--- src/rtl/cpu_run_ctrl.sv ---
// Run/step controller for the single-cycle core: reset sequencing, per-cycle
// clock enable generation (halt / free run / debounced step / run-N) and a
// saturating executed-cycle counter.
module cpu_run_ctrl #(
  parameter int unsigned CNT_W      = 16,
  parameter int unsigned RST_CYCLES = 2,
  parameter int unsigned DEB_CYCLES = 1000
) (
  input  logic             clk,
  input  logic             rst,
  input  logic             soft_rst,
  input  logic [1:0]       mode,
  input  logic             start,
  input  logic             step_btn,
  input  logic [CNT_W-1:0] run_count,
  output logic             core_rst,
  output logic             core_en,
  output logic             busy,
  output logic             done,
  output logic [CNT_W-1:0] cycles
);

  localparam int unsigned RST_W = (RST_CYCLES > 1) ? $clog2(RST_CYCLES + 1) : 1;
  localparam int unsigned DEB_W = (DEB_CYCLES > 1) ? $clog2(DEB_CYCLES) : 1;

  localparam logic [1:0] MODE_HALT = 2'b00;
  localparam logic [1:0] MODE_FREE = 2'b01;
  localparam logic [1:0] MODE_STEP = 2'b10;
  localparam logic [1:0] MODE_RUNN = 2'b11;

  typedef enum logic [2:0] {
    S_RST_SEQ,
    S_IDLE,
    S_FREE,
    S_STEP,
    S_RUN_N
  } state_t;

  state_t           state, state_nx;
  logic [RST_W-1:0] rst_cnt, rst_cnt_nx;
  logic [CNT_W-1:0] remaining, remaining_nx;
  logic             core_rst_nx, core_en_nx, busy_nx, done_nx;

  logic [1:0]       btn_sync;
  logic             deb_level;
  logic [DEB_W-1:0] deb_cnt;
  logic             step_evt;

  // Synchronize the raw button, debounce it and flag debounced rising edges.
  always_ff @(posedge clk) begin
    if (rst) begin
      btn_sync  <= 2'b00;
      deb_level <= 1'b0;
      deb_cnt   <= '0;
      step_evt  <= 1'b0;
    end else begin
      btn_sync <= {btn_sync[0], step_btn};
      step_evt <= 1'b0;
      if (btn_sync[1] != deb_level) begin
        if (deb_cnt == DEB_W'(DEB_CYCLES - 1)) begin
          deb_level <= btn_sync[1];
          deb_cnt   <= '0;
          step_evt  <= btn_sync[1];
        end else begin
          deb_cnt <= deb_cnt + DEB_W'(1);
        end
      end else begin
        deb_cnt <= '0;
      end
    end
  end

  // State register and registered outputs.
  always_ff @(posedge clk) begin
    if (rst) begin
      state     <= S_RST_SEQ;
      rst_cnt   <= RST_W'(RST_CYCLES);
      remaining <= '0;
      core_rst  <= 1'b1;
      core_en   <= 1'b0;
      busy      <= 1'b0;
      done      <= 1'b0;
    end else begin
      state     <= state_nx;
      rst_cnt   <= rst_cnt_nx;
      remaining <= remaining_nx;
      core_rst  <= core_rst_nx;
      core_en   <= core_en_nx;
      busy      <= busy_nx;
      done      <= done_nx;
    end
  end

  // Next state and next output values; an enable is issued in the same
  // cycle the state enters FREE, STEP or RUN_N.
  always_comb begin
    state_nx     = state;
    rst_cnt_nx   = rst_cnt;
    remaining_nx = remaining;
    core_rst_nx  = 1'b0;
    core_en_nx   = 1'b0;
    done_nx      = 1'b0;
    busy_nx      = 1'b0;

    if (soft_rst) begin
      state_nx    = S_RST_SEQ;
      rst_cnt_nx  = RST_W'(RST_CYCLES);
      core_rst_nx = 1'b1;
    end else begin
      case (state)
        S_RST_SEQ: begin
          if (rst_cnt <= RST_W'(1)) begin
            state_nx = S_IDLE;
          end else begin
            rst_cnt_nx  = rst_cnt - RST_W'(1);
            core_rst_nx = 1'b1;
          end
        end
        S_IDLE: begin
          case (mode)
            MODE_HALT: state_nx = S_IDLE;
            MODE_FREE: begin
              state_nx   = S_FREE;
              core_en_nx = 1'b1;
            end
            MODE_STEP: begin
              if (step_evt) begin
                state_nx   = S_STEP;
                core_en_nx = 1'b1;
              end
            end
            MODE_RUNN: begin
              if (start) begin
                if (run_count == '0) begin
                  remaining_nx = '0;
                  done_nx      = 1'b1;
                end else begin
                  remaining_nx = run_count - CNT_W'(1);
                  state_nx     = S_RUN_N;
                  core_en_nx   = 1'b1;
                end
              end
            end
            default: state_nx = S_IDLE;
          endcase
        end
        S_FREE: begin
          if (mode == MODE_FREE) begin
            core_en_nx = 1'b1;
          end else begin
            state_nx = S_IDLE;
          end
        end
        S_STEP: begin
          state_nx = S_IDLE;
        end
        S_RUN_N: begin
          if (mode != MODE_RUNN) begin
            state_nx = S_IDLE;
          end else if (remaining == '0) begin
            state_nx = S_IDLE;
            done_nx  = 1'b1;
          end else begin
            remaining_nx = remaining - CNT_W'(1);
            core_en_nx   = 1'b1;
          end
        end
        default: begin
          state_nx    = S_RST_SEQ;
          rst_cnt_nx  = RST_W'(RST_CYCLES);
          core_rst_nx = 1'b1;
        end
      endcase
    end

    busy_nx = (state_nx == S_FREE) || (state_nx == S_STEP) || (state_nx == S_RUN_N);
  end

  // Saturating count of enabled core cycles, tracking core_en as it is issued.
  always_ff @(posedge clk) begin
    if (rst) begin
      cycles <= '0;
    end else if (soft_rst) begin
      cycles <= '0;
    end else if (core_en_nx && (cycles != '1)) begin
      cycles <= cycles + CNT_W'(1);
    end
  end

endmodule

--- config.mk ---
export PLATFORM = asap7
export DESIGN_NAME = cpu_run_ctrl
export DESIGN_NICKNAME = d
export VERILOG_FILES = /design/src/rtl/cpu_run_ctrl.sv
export SDC_FILE = /design/constraint.sdc
export NUM_CORES = 1
export LEC_CHECK = 0
export ABC_AREA = 1
export BUFFER_PORTS_ARGS = -buffer_cell BUFx2_ASAP7_75t_R
export CAP_MARGIN = 20
export CORE_MARGIN = 1
export CORE_UTILIZATION = 40
export CORNER = TC
export CTS_BUF_LIST = BUFx16f_ASAP7_75t_R
export DETAILED_ROUTE_END_ITERATION = 8
export PLACE_DENSITY = 0.64
export SLEW_MARGIN = 25
export SYNTH_ARGS = -nofsm -noshare
export SYNTH_HDL_FRONTEND = slang
export SYNTH_SLANG_ARGS = --single-unit
--- constraint.sdc ---
# times in ps, capacitances in fF
create_clock -name clk -period 522 [get_ports clk]
set_clock_uncertainty 5 [all_clocks]
set_input_delay 26.1 -clock clk [delete_from_list [all_inputs] [get_ports clk]]
set_output_delay 26.1 -clock clk [all_outputs]
set_load 2 [all_outputs]
; ---- Word-level counts from Yosys, hierarchy flattened
; Cells that the tools add are included.
[op_classes]
n_addsub = 5
mul = 0
div = 0
n_lt_le_gt_ge = 1
eq_ne = 19
n_shift = 0
mux = 35
bitwise_logic = 4
n_reduce_logical = 15
[ops]
columns = operator, count
row1 = 16-bit 2-to-1 mux, 5
row2 = 16-bit logical NOT, 2
row3 = 16-bit one-hot mux with 2 select lines, 1
row4 = "16-bit by 1-bit subtractor with 16-bit output, second input constant", 2
row5 = 3-bit 2-to-1 mux, 8
row6 = "16-bit by 1-bit adder with 16-bit output, second input constant", 1
row7 = "16-bit inequality test, second input constant", 1
row8 = 3-bit one-hot mux with 5 select lines, 1
row9 = 1-bit 2-to-1 mux, 13
row10 = "3-bit by 2-bit == test with 1-bit output, second input constant", 4
row11 = "2-bit inequality test, second input constant", 6
row12 = 3-bit one-hot mux with 4 select lines, 1
row13 = "10-bit by 1-bit adder with 10-bit output, second input constant", 1
row14 = "10-bit == test, second input constant", 1
row15 = "3-bit == test, second input constant", 2
row16 = 1-bit one-hot mux with 3 select lines, 2
row17 = 6-bit AND reduction, 1
row18 = 3-bit OR reduction, 2
row19 = "2-bit == test, second input constant", 2
row20 = 1-bit inverter, 4
row21 = 1-bit one-hot mux with 2 select lines, 2
row22 = 2-bit one-hot mux with 2 select lines, 1
row23 = 2-bit AND reduction, 2
row24 = 4-bit OR reduction, 1
row25 = 12 further kinds, 13
[totals]
ff_bits = 55
latch_bits = 0
ramBits = 0
mem_bits_ro = 0
word_cells = 91
memories = 0

; ---- Depth between registers and ports, before layout
; Gate-level depths: netlist of the first run.
[logic_depth]
depth_word = 9
mapped_depth = 12
mapped_depth_nobuf = 11

; ---- Worst setup path after synthesis of the first run
; Ideal clock, no wire load.
[synth_path]
kind = register -> register
start = register cycles[0]
end = register cycles[10]
arrival_ps = 304.4
path_slack_ps = 191.1
stages_incl_launch_ff = 12
path_buffers = 1
period_less_slack_ps = 330.9
cell_sequence = DFFHQNx1 > NOR2x2 > NAND2x2 > NOR2x2 > NAND3x2 > NOR3x2 > NAND3x2 > NOR2x2 > NOR2x2 > BUFx12f > NAND2x2 > AOI21x1
[synth_between]
elab_chain_len = 2
word_cells_on_any_way = 3
cone_classes = add/sub (1) / eq/ne (1) / reduce/logical (1)
[synth_lines]
columns = item, line_no
row1 = from (decl), 20  ; output logic [CNT_W-1:0] cycles
row2 = from (signal assigned), 186  ; cycles <= cycles + CNT_W'(1);
row3 = "parallel branches: the longest is 2 deep, another holds 16-bit by 1-bit adder with 16-bit output", --
; Parallel ways; which one is timed is not known.
; A chain may end at the register's enable or synchronous reset.

; ---- Worst setup path after layout of the first run
[layout_path]
start = register state[1]
end = register remaining[0]
[layout_between]
elab_chain_len = 3
word_cells_on_any_way = 9
cone_classes = eq/ne (6) / mux (1) / reduce/logical (2)
[layout_lines]
columns = item, line_no
row1 = from (decl), 39  ; state_t state, state_nx;
row2 = from (signal assigned), 84  ; state <= state_nx;
row3 = 3-bit by 1-bit == test with 1-bit output or 3-bit == test (tied branches), 110  ; case (state)
row4 = 2-bit inequality test (no source line) or 2-bit nonzero test (tied branches), --
row5 = 6-bit AND reduction (no source line), --
row6 = to (signal assigned), 86  ; remaining <= remaining_nx;
row7 = to (decl), 41  ; logic [CNT_W-1:0] remaining, remaining_nx;
; Parallel ways exist; a longest one is shown, timed or not.

==> results.md, run 1 <==
- Number of inserted diodes: 0
- Die area: 193 um^2
- Tightest Pin Transition: about 140 ps
- CTS tree: built
- Layout area overhead: 11.6%
- Worst flop-to-flop path startpoint: state[1]
- R2R Setup Slk: 109 ps
- GRT Util Overall: 6.11%
- Grt ovf: 0
- Vias/cell: between 6 and 7
- Wirelength per Cell: about 1.6 um
- Clock sink count: 54
- Filler cells: approximately 730
- WL final: 918 um
- Worst R2R Path Depth: 8
- Syn_nets: between 400 and 500
- Routability cong.: 0.515
- PostCTS Resize Cnt: 0
- Final nets: 525
- Slowest CP cell: NOR2x1
- Max-Cap Viols: 0
- Final std cells w/o fill: 589
- Drt pass-1 iters: 2
- Core area: between 100 and 150 um^2
- Max_slew headroom: around 56%
- Placed Cells incl. Taps: between 500 and 600
- Most frequent CP cell: NAND2x1
- Final setup vio count: 0
- P_leak: approximately 0.056 uW
- Starting Density: around two fifths
- First-pass GRT wire length: ~1.6 mm
- Clock Tree Root: BUFx16f
- Dpl hpwl: slightly above 700 um
- Pwr Total: slightly below 300 uW
- Largest stage delay, worst path: ~67 ps
- Worst setup EP type: flip-flop
- Vias in the first global route: between 3000 and 4000
- RR Endpoint: remaining[0]
- Number of I/O pins: 43
- Synth Instances: approximately 460
- ANT nets after route: 0
- CTS clock-pin slew for the worst setup and hold paths: ~13 ps
- Die Y: between 10 and 15 um
- Die Wd: between 10 and 15 um
- Synth cell types: 31
- Hold Crit Depth: 2
- H-tree levels: 2
- Pwr/cell area: 4580 nW/um^2
- Setup repair after global routing missed its margin: no
- Ys async rst share: 0%
- Final Hold Fails: 0
- Crit-path max FO: 17
- Most frequent cells in the layout: 70 x INVx1, 62 x NAND2x1, 54 x DFFHQNx1
- Ys flop type: DFFHQNx1
- Bufs on Longest Clock Path: 2
- FF+latch count, synth: 54
- Row cnt: between 40 and 50
- Worst-Skew Late Latency: around 43 ps
- VDD IR-drop max: 1600 uV
- Vias: about 3700
- Synth warn: 1
- Slew Limit Fails: 0
- Critical Path RT: around 540 ps
- CTS Hold Bufs: 0
- Worst setup path end: remaining[0]
- Commonest non-fill, non-tap cell in the layout: INVx1
- Worst Path Arrival: between 400 and 500 ps
- Initial DRC Count: 24
- Drt drc: 0
- CP Launch Type: flip-flop
- Fmax: 2420 MHz
- Sequential fraction of the synthesis area: between 20 and 30%
- Avg Synthesized Cell Area: between 0.1 and 0.15 um^2
- Total Neg Setup Slack: 0 ps
- Tmin final: ~410 ps
- Largest net degree at the start of global routing: 21
- Fin crit share: roughly 79%
- Worst Hold Class: in2reg
- Port Buffer Count: 42
- Critical path, cell by cell: NAND2x1 -> NOR2x1 -> INVx2 -> OAI21x1 -> NOR2x2 -> INVx4 -> NAND2x1 -> AOI21x1
- Synth Cell Area: around 56 um^2
- Finished Core Util: approximately 46%
- Ratio of cells with drive above 1 in the final layout: 29.0%
- Crit Path Category: reg2reg
- Status: finished, final reports clean
- CP Launch Point: state[1]
- Post-CTS setup buffer count: 0
- TritonCTS Buffers: 5
## through the flow
stage | area, um^2 | hold WS (ps) | setup slack [ps]
floorplan | 56.5 | 28.1 | 191
global placement | 61.0 | 44.2 | 109
detailed placement | 61.0 | 45.2 | 108
CTS | 63.0 | 0.278 | 106
global route | 63.0 | 0.382 | 78.5
finish | 63.0 | 0.368 | 109
## report_power, final
part,total [uW],switching [uW],internal (uW)
sequential,126,1.16,125
clock,128,48.1,80.3
combinational,34.2,20.2,13.9
total,289,69.5,219
## layout make-up
class,instances,area [um^2],share of cell area (%)
multi-input cells,323,36.2,57.4
flip-flops and latches,54,15.7,25.0
inverters,74,3.32,5.27
repair buffers,44,3.24,5.14
well taps,86,2.51,3.98
clock buffers,6,1.92,3.05
clock inverters,2,0.117,0.185
## state kept, by name, indices dropped and copies added, names as in the netlist
register / count
state: 3
rst_cnt: 2
core_en: 1
deb_cnt: 10
done: 1
core_rst: 1
remaining: 16
btn_sync: 2
cycles: 16
deb_level: 1
step_evt: 1
## how the worst min path moves through the flow
stage	endpoint	start	slack, ps
after CTS	btn_sync[0]	step_btn	0.3
after detailed placement	btn_sync[1]	btn_sync[0]	45
after global placement	btn_sync[1]	btn_sync[0]	44
after floorplan	btn_sync[0]	step_btn	28
final	btn_sync[0]	step_btn	0.4
after global routing	btn_sync[0]	step_btn	0.4
## kinds of logic after synthesis
kind of cell	Yosys count	synth area share, %
DFF	54	27.9
AOI/OAI and AO/OA	121	23.8
buffers and inverters	85	8.03
and+or+nand+nor	178	33.4
xor gates and xnor gates	24	6.82
## synthesized netlist by cell type (2+ instances only)
cell type / n / share of area (%)
INVx2: 3 / 0.31
AO22x1: 2 / 0.46
DFFHQNx1: 54 / 28
NAND3x1: 5 / 1.4
NAND3x2: 4 / 2.1
INVx1: 70 / 5.4
AND2x2: 14 / 2.2
BUFx2: 7 / 0.90
AOI21x1: 40 / 8.3
XOR2x2: 20 / 5.7
OR3x1: 9 / 1.4
NOR2x2: 9 / 2.3
AND3x1: 15 / 2.3
OAI21x1: 33 / 6.8
AOI211x1: 3 / 0.93
AO21x1: 20 / 3.1
NOR3x2: 2 / 1.0
OA21x2: 21 / 3.8
NAND2x1: 62 / 9.6
NOR3x1: 4 / 1.1
NOR2x1: 37 / 5.7
NAND2x2: 14 / 3.6
BUFx6f: 3 / 0.77
XNOR2x2: 4 / 1.1
## layer usage
layer  part of all wire [%]  global-route usage [%]  wire length (um)
M4                      6.4                    1.64                59
M7                        0                       0                 0
M6                        0                       0                 0
M3                       48                    11.7               437
M5                      3.2                    2.03                29
M2                       43                    14.5               392
## critical path: cells and delay by family (launching register included)
kind / cells / cell delay, ps
AND/OR/NAND/NOR: 4 / 163
AO/OA/AOI/OAI: 2 / 47
buffers and inverters: 2 / 104
flip-flops: 1 / 67
No activity file was read; power rests on OpenSTA's default activity.
==> inputs of run 2 (changes only) <==
==> constraint.sdc (replaced) <==
# times in ps, capacitances in fF
create_clock -name clk -period 430 [get_ports clk]
set_clock_uncertainty 5 [all_clocks]
set_input_delay 21.5 -clock clk [delete_from_list [all_inputs] [get_ports clk]]
set_output_delay 21.5 -clock clk [all_outputs]
set_load 2 [all_outputs]
==> results.md, run 2 (synthesized netlist as in run 1, its figures left out) <==
- Crit Path Category: reg2reg
- Clock sink count: 54 (unchanged)
- P_leak: 0.0562 uW (+1.1%)
- Final Hold Fails: 0 (unchanged)
- Die area: 193 um^2 (unchanged)
- Setup repair after global routing missed its margin: no
- First-pass GRT wire length: 1.54 mm (-1.4%)
- Final nets: 531 (+1.1%)
- Dpl hpwl: 714 um (+0.89%)
- Crit-path max FO: 16 (-1)
- Multi-input gate area: 36.2 um^2 (unchanged)
- Fin crit share: 84.9% (+5.8 points)
- Drt pass-1 iters: 3 (+1)
- Clock Tree Root: BUFx16f
- Worst setup EP type: flip-flop
- M4 routed WL: 59 um (unchanged)
- Ratio of cells with drive above 1 in the final layout: 29.9% (+0.84 points)
- Fmax: 2740 MHz (+13%)
- GRT Util Overall: 6.07% (-0.036 points)
- Status: finished, final reports clean
- Starting Density: 41.1% (unchanged)
- Worst-Skew Late Latency: 43 ps (about the same)
- Largest registers: cycles x16, remaining x16, deb_cnt x10
- Routability cong.: 0.525 (+1.9%)
- Filler cells: 732 (unchanged)
- TritonCTS Buffers: 5 (unchanged)
- Vias/cell: 6.16 (-1.4%)
- R2R Setup Slk: 65 ps (-44 ps)
- Core area: 137 um^2 (unchanged)
- Tmin final: 365 ps (-47.9 ps)
- Hold Worst Slack: 10.0 ps (+9.68 ps)
- Grt ovf: 0 (unchanged)
- PostCTS Resize Cnt: 0 (unchanged)
- Number of inserted diodes: 0 (unchanged)
- Initial DRC Count: 47 (+96%)
- Worst Hold Class: in2reg
- ANT nets after route: 0 (unchanged)
- Drt drc: 0 (unchanged)
- Commonest non-fill, non-tap cell in the layout: INVx1
- Vias in the first global route: 3505 (-1.4%)
- M3 WL: 435 um (-0.46%)
- Vias: 3663 (-0.41%)
- WL final: 900 um (-2.0%)
- CP Launch Type: flip-flop
- Critical Path RT: 455 ps (-87 ps)
- Most frequent cells in the layout: 70 x INVx1, 62 x NAND2x1, 54 x DFFHQNx1
- Layout area overhead: 12.1%
- Fin area: 63.3 um^2 (+0.39%)
- Row cnt: 43 (unchanged)
- Port Buffer Count: 42 (unchanged)
- Slew Limit Fails: 0 (unchanged)
- Max_slew headroom: 58.0% (+1.7 points)
- CTS tree: built
- VDD IR-drop max: 2120 uV (+33%)
- Worst Path Arrival: 390 ps (-43 ps)
- Placed cell areas: 61.4 um^2 (+0.72%)
- Pwr/cell area: 5280 nW/um^2 (+15%)
- Seq. cell area: 15.7 um^2 (unchanged)
- Bufs on Longest Clock Path: 2 (unchanged)
- Die Y: 13.9 um (unchanged)
- Number of I/O pins: 43 (unchanged)
- CTS clock-pin slew for the worst setup and hold paths: 12 ps (about the same)
- Tightest Pin Transition: 134 ps (-5.34 ps)
- Max-Cap Viols: 0 (unchanged)
- H-tree levels: 2 (unchanged)
- Total Neg Setup Slack: 0 ps (unchanged)
- Wirelength per Cell: 1.51 um (-2.9%)
- Largest net degree at the start of global routing: 21 (unchanged)
- Die Wd: 13.9 um (unchanged)
- Final setup vio count: 0 (unchanged)
- WL M2: 373 um (-4.8%)
-- run 2: stage by stage --
| step | cells | power, uW | worst slack [ps] | util, % |
|---|---|---|---|---|
| after floorplan | 462 | 191 | 99.1 | - |
| after global placement | 586 | 199 | 69.2 | 44.7 |
| after detailed placement | 586 | 199 | 63.5 | 44.7 |
| after CTS | 595 | 336 | 65.4 | 46.1 |
| after global routing | 595 | 343 | 44.9 | 46.1 |
| final | 595 | 334 | 65.0 | 46.1 |
-- run 2: power breakdown --
group          internal, uW  switching (uW)  total, uW
sequential              152            1.41        154
clock                  82.2            56.3        139
combinational          17.1            24.5       41.7
-- run 2: area by class of cell --
cell class,count,area share (%)
Clock buffer,5,2.53
Clock inverter,3,0.276
Inverter,74,5.25
Multi-Input combinational cell,323,57.2
Sequential cell,54,24.9
Tap cell,86,3.96
Timing Repair Buffer,50,5.92
-- run 2: metal layers --
layer / track usage, % / share of wire (%) / vias up
M7: 0 / 0 / -
M6: 0 / 0 / 0
M2: 13.9 / 41 / 1959
M1: - / - / 1557
M4: 1.83 / 6.6 / 26
M5: 2.18 / 3.4 / 0
M3: 11.8 / 48 / 121
-- run 2: repair_timing --
| action | 4_1_cts | 5_1_grt |
|---|---|---|
| setup buffers | 0 | 0 |
| endpoints found under the setup margin | 0 | 0 |
| hold buffers | 1 | 0 |
| hold endpoints to repair | 1 | 0 |
-- run 2: final timing paths --
check,from,endpoint,cells after the start
worst max-delay path,remaining[1],remaining[4],10
worst min-delay path,mode[0],state[1],3
worst max register to register,remaining[1],remaining[4],10
worst min register to register,btn_sync[0],btn_sync[1],1
-- run 2: critical path: stages (launching register included) --
cell	delay (ps)
DFFHQNx1	67
NAND3x2	33
NOR3x2	30
NAND3x2	29
NOR2x2	21
NAND2x1	19
OAI21x1	17
NOR2x2	43
INVx4	40
NAND2x1	19
AND2x2	21
==> inputs of run 3 (changes only) <==
--- a/config.mk
+++ b/config.mk
@@ -13,7 +13,7 @@
 export CORNER = TC
 export CTS_BUF_LIST = BUFx16f_ASAP7_75t_R
 export DETAILED_ROUTE_END_ITERATION = 8
-export PLACE_DENSITY = 0.64
+export PLACE_DENSITY = 0.66
 export SLEW_MARGIN = 25
 export SYNTH_ARGS = -nofsm -noshare
 export SYNTH_HDL_FRONTEND = slang
==> constraint.sdc (replaced) <==
# times in ps, capacitances in fF
create_clock -name clk -period 310 [get_ports clk]
set_clock_uncertainty 5 [all_clocks]
set_input_delay 15.5 -clock clk [delete_from_list [all_inputs] [get_ports clk]]
set_output_delay 15.5 -clock clk [all_outputs]
set_load 2 [all_outputs]
==> results.md, run 3 (synthesized netlist as in run 1, its figures left out) <==
- Status: finished, final reports clean
- Slowest CP cell: DFFHQNx1
- Largest stage delay, worst path: 62 ps (-5 ps)
- Fmax: 3280 MHz (+20%)
- Seq pwr share: 42.6% (-3.4 points)
- Worst-Skew Late Latency: 42 ps (about the same)
- Max_slew headroom: 73.6% (+16 points)
- TritonCTS Buffers: 5 (unchanged)
- R2R Setup Slk: 6 ps (-59 ps)
- Die Y: 13.9 um (unchanged)
- CTS tree: built
- Crit Path Category: reg2reg
- WL final: 985 um (+9.4%)
- Starting Density: 41.1% (unchanged)
- Clock sink count: 54 (unchanged)
- Commonest non-fill, non-tap cell in the layout: INVx1
- Max-Cap Viols: 0 (unchanged)
- Grt ovf: 0 (unchanged)
- Clock Tree Root: BUFx16f
- Worst Path Arrival: 328 ps (-63 ps)
- Setup WS pre-CTS: 1.18 ps (-62.3 ps)
- Hold path endpoint: state[1]
- Initial DRC Count: 37 (-21%)
- Fin crit share: 98.2% (+13 points)
- Worst setup EP type: flip-flop
- Worst flop-to-flop path startpoint: remaining[6]
- Placed cell areas: 64.5 um^2 (+5.0%)
- Setup WS post-layout: 5.56 ps (-59.5 ps)
- Bufs on Longest Clock Path: 2 (unchanged)
- Drt drc: 0 (unchanged)
- Setup repair after global routing missed its margin: yes
- Worst R2R Path Depth: 11 (+1)
- Drt pass-1 iters: 2 (-1)
- Final nets: 571 (+7.5%)
- Core area: 137 um^2 (unchanged)
- Worst Hold Launch: mode[0]
- VDD IR-drop max: 4180 uV (+97%)
- ANT nets after route: 0 (unchanged)
- Worst Hold Class: in2reg
- Number of I/O pins: 43 (unchanged)
- Pwr/cell area: 7320 nW/um^2 (+39%)
- Number of inserted diodes: 0 (unchanged)
- Crit-path max FO: 9 (-7)
- Tightest Pin Transition: 84.4 ps (-50.0 ps)
- Most frequent cells in the layout: 70 x INVx1, 54 x DFFHQNx1, 52 x NAND2x1
- Tmin final: 304 ps (-60.5 ps)
- Sw Ratio: 24.6% (-0.042 points)
- Fin area: 68.2 um^2 (+7.9%)
- Family with the most delay on the worst path: simple AND/OR/NAND/NOR gates
- Die area: 193 um^2 (unchanged)
- P_sw: 123 uW (+49%)
- Vias: 3867 (+5.6%)
- Pint: 377 uW (+50%)
- CP Launch Point: remaining[6]
- Critical path, cell by cell: NAND2x2 -> NOR2x2 -> AND2x4 -> NAND3x2 -> NOR2x2 -> NAND2x1 -> OAI21x1 -> NOR2x2 -> BUFx6f -> OAI21x1 -> AOI21x1
- Critical Path RT: 333 ps (-122 ps)
- CP bufs+invs: 1 (unchanged)
- Port Buffer Count: 42 (unchanged)
- Comb pwr share: 13.3% (+0.8 points)
- Dpl hpwl: 774 um (+8.5%)
- Die Wd: 13.9 um (unchanged)
- Final std cells w/o fill: 635 (+6.7%)
- Placed Cells incl. Taps: 612 (+4.4%)
- Finished Core Util: 49.7% (+3.6 points)
- Hold Crit Depth: 3 (unchanged)
- Ratio of cells with drive above 1 in the final layout: 37.2% (+7.3 points)
- Wirelength per Cell: 1.55 um (+2.6%)
- Vias/cell: 6.09 (-1.1%)
- RR Endpoint: remaining[10]
- Largest registers: cycles x16, remaining x16, deb_cnt x10
- Routability cong.: 0.526 (about the same)
- Final Hold Fails: 0 (unchanged)
- First-pass GRT wire length: 1.69 mm (+9.5%)
- Row cnt: 43 (unchanged)
- Total Neg Setup Slack: 0 ps (unchanged)
- CTS clock-pin slew for the worst setup and hold paths: 14 ps (+2 ps)
- Layout area overhead: 20.9%
- Vias in the first global route: 3877 (+11%)
- H-tree levels: 2 (unchanged)
- Final setup vio count: 0 (unchanged)
- P_leak: 0.0671 uW (+19%)
- Largest net degree at the start of global routing: 19 (-9.5%)
- GRT Util Overall: 6.54% (+0.47 points)
- CP Launch Type: flip-flop
- Slew Limit Fails: 0 (unchanged)
- Clock power share: 44.2% (+2.7 points)
- Most frequent CP cell: NOR2x2
run 3: worst max path at each step:
stage / to / cells past startpoint
after detailed placement: remaining[15] / 11
after CTS: remaining[1] / 12
final: remaining[10] / 11
after global routing: remaining[12] / 11
after floorplan: cycles[10] / 11
after global placement: remaining[15] / 11
run 3: layout make-up:
cell class / count / area (um^2)
clock inverters: 2 / 0.160
repair buffers: 90 / 7.74
well taps: 86 / 2.51
clock buffers: 6 / 1.92
fillers: 729 / 69.1
multi-input cells: 323 / 36.8
inverters: 74 / 3.34
flip-flops and latches: 54 / 15.7
run 3: power groups by stage:
stage / clock network, uW / logic, uW / registers, uW
floorplan: 0 / 47.3 / 218
global placement: 0 / 62.3 / 218
detailed placement: 0 / 62.8 / 218
CTS: 223 / 63.5 / 213
global route: 229 / 69.8 / 212
finish: 220 / 66.3 / 212
run 3: timing repair:
item,CTS,global route
pin swaps,1,8
gates resized for setup,0,9
hold buffers,1,0
setup endpoints to repair,3,32
setup buffers,1,13
hold endpoints to repair,1,0
run 3: stage by stage:
stage	power (uW)	hold slack [ps]
after floorplan	266	17.5
after global placement	281	36.4
after detailed placement	281	36.5
after CTS	499	2.36
after global routing	511	4.75
final	499	2.73
run 3: routing by layer:
metal	GRT usage, %	up-vias	wire, um
M2	14.0	2103	395
M7	0	-	0
M4	1.62	25	47
M5	1.97	0	30
M1	-	1636	-
M6	0	0	0
M3	14.0	103	512
run 3: tightest hold or removal path, stage by stage:
cell	delay (ps)
BUFx2	21
NAND2x1	16
AOI21x1	10
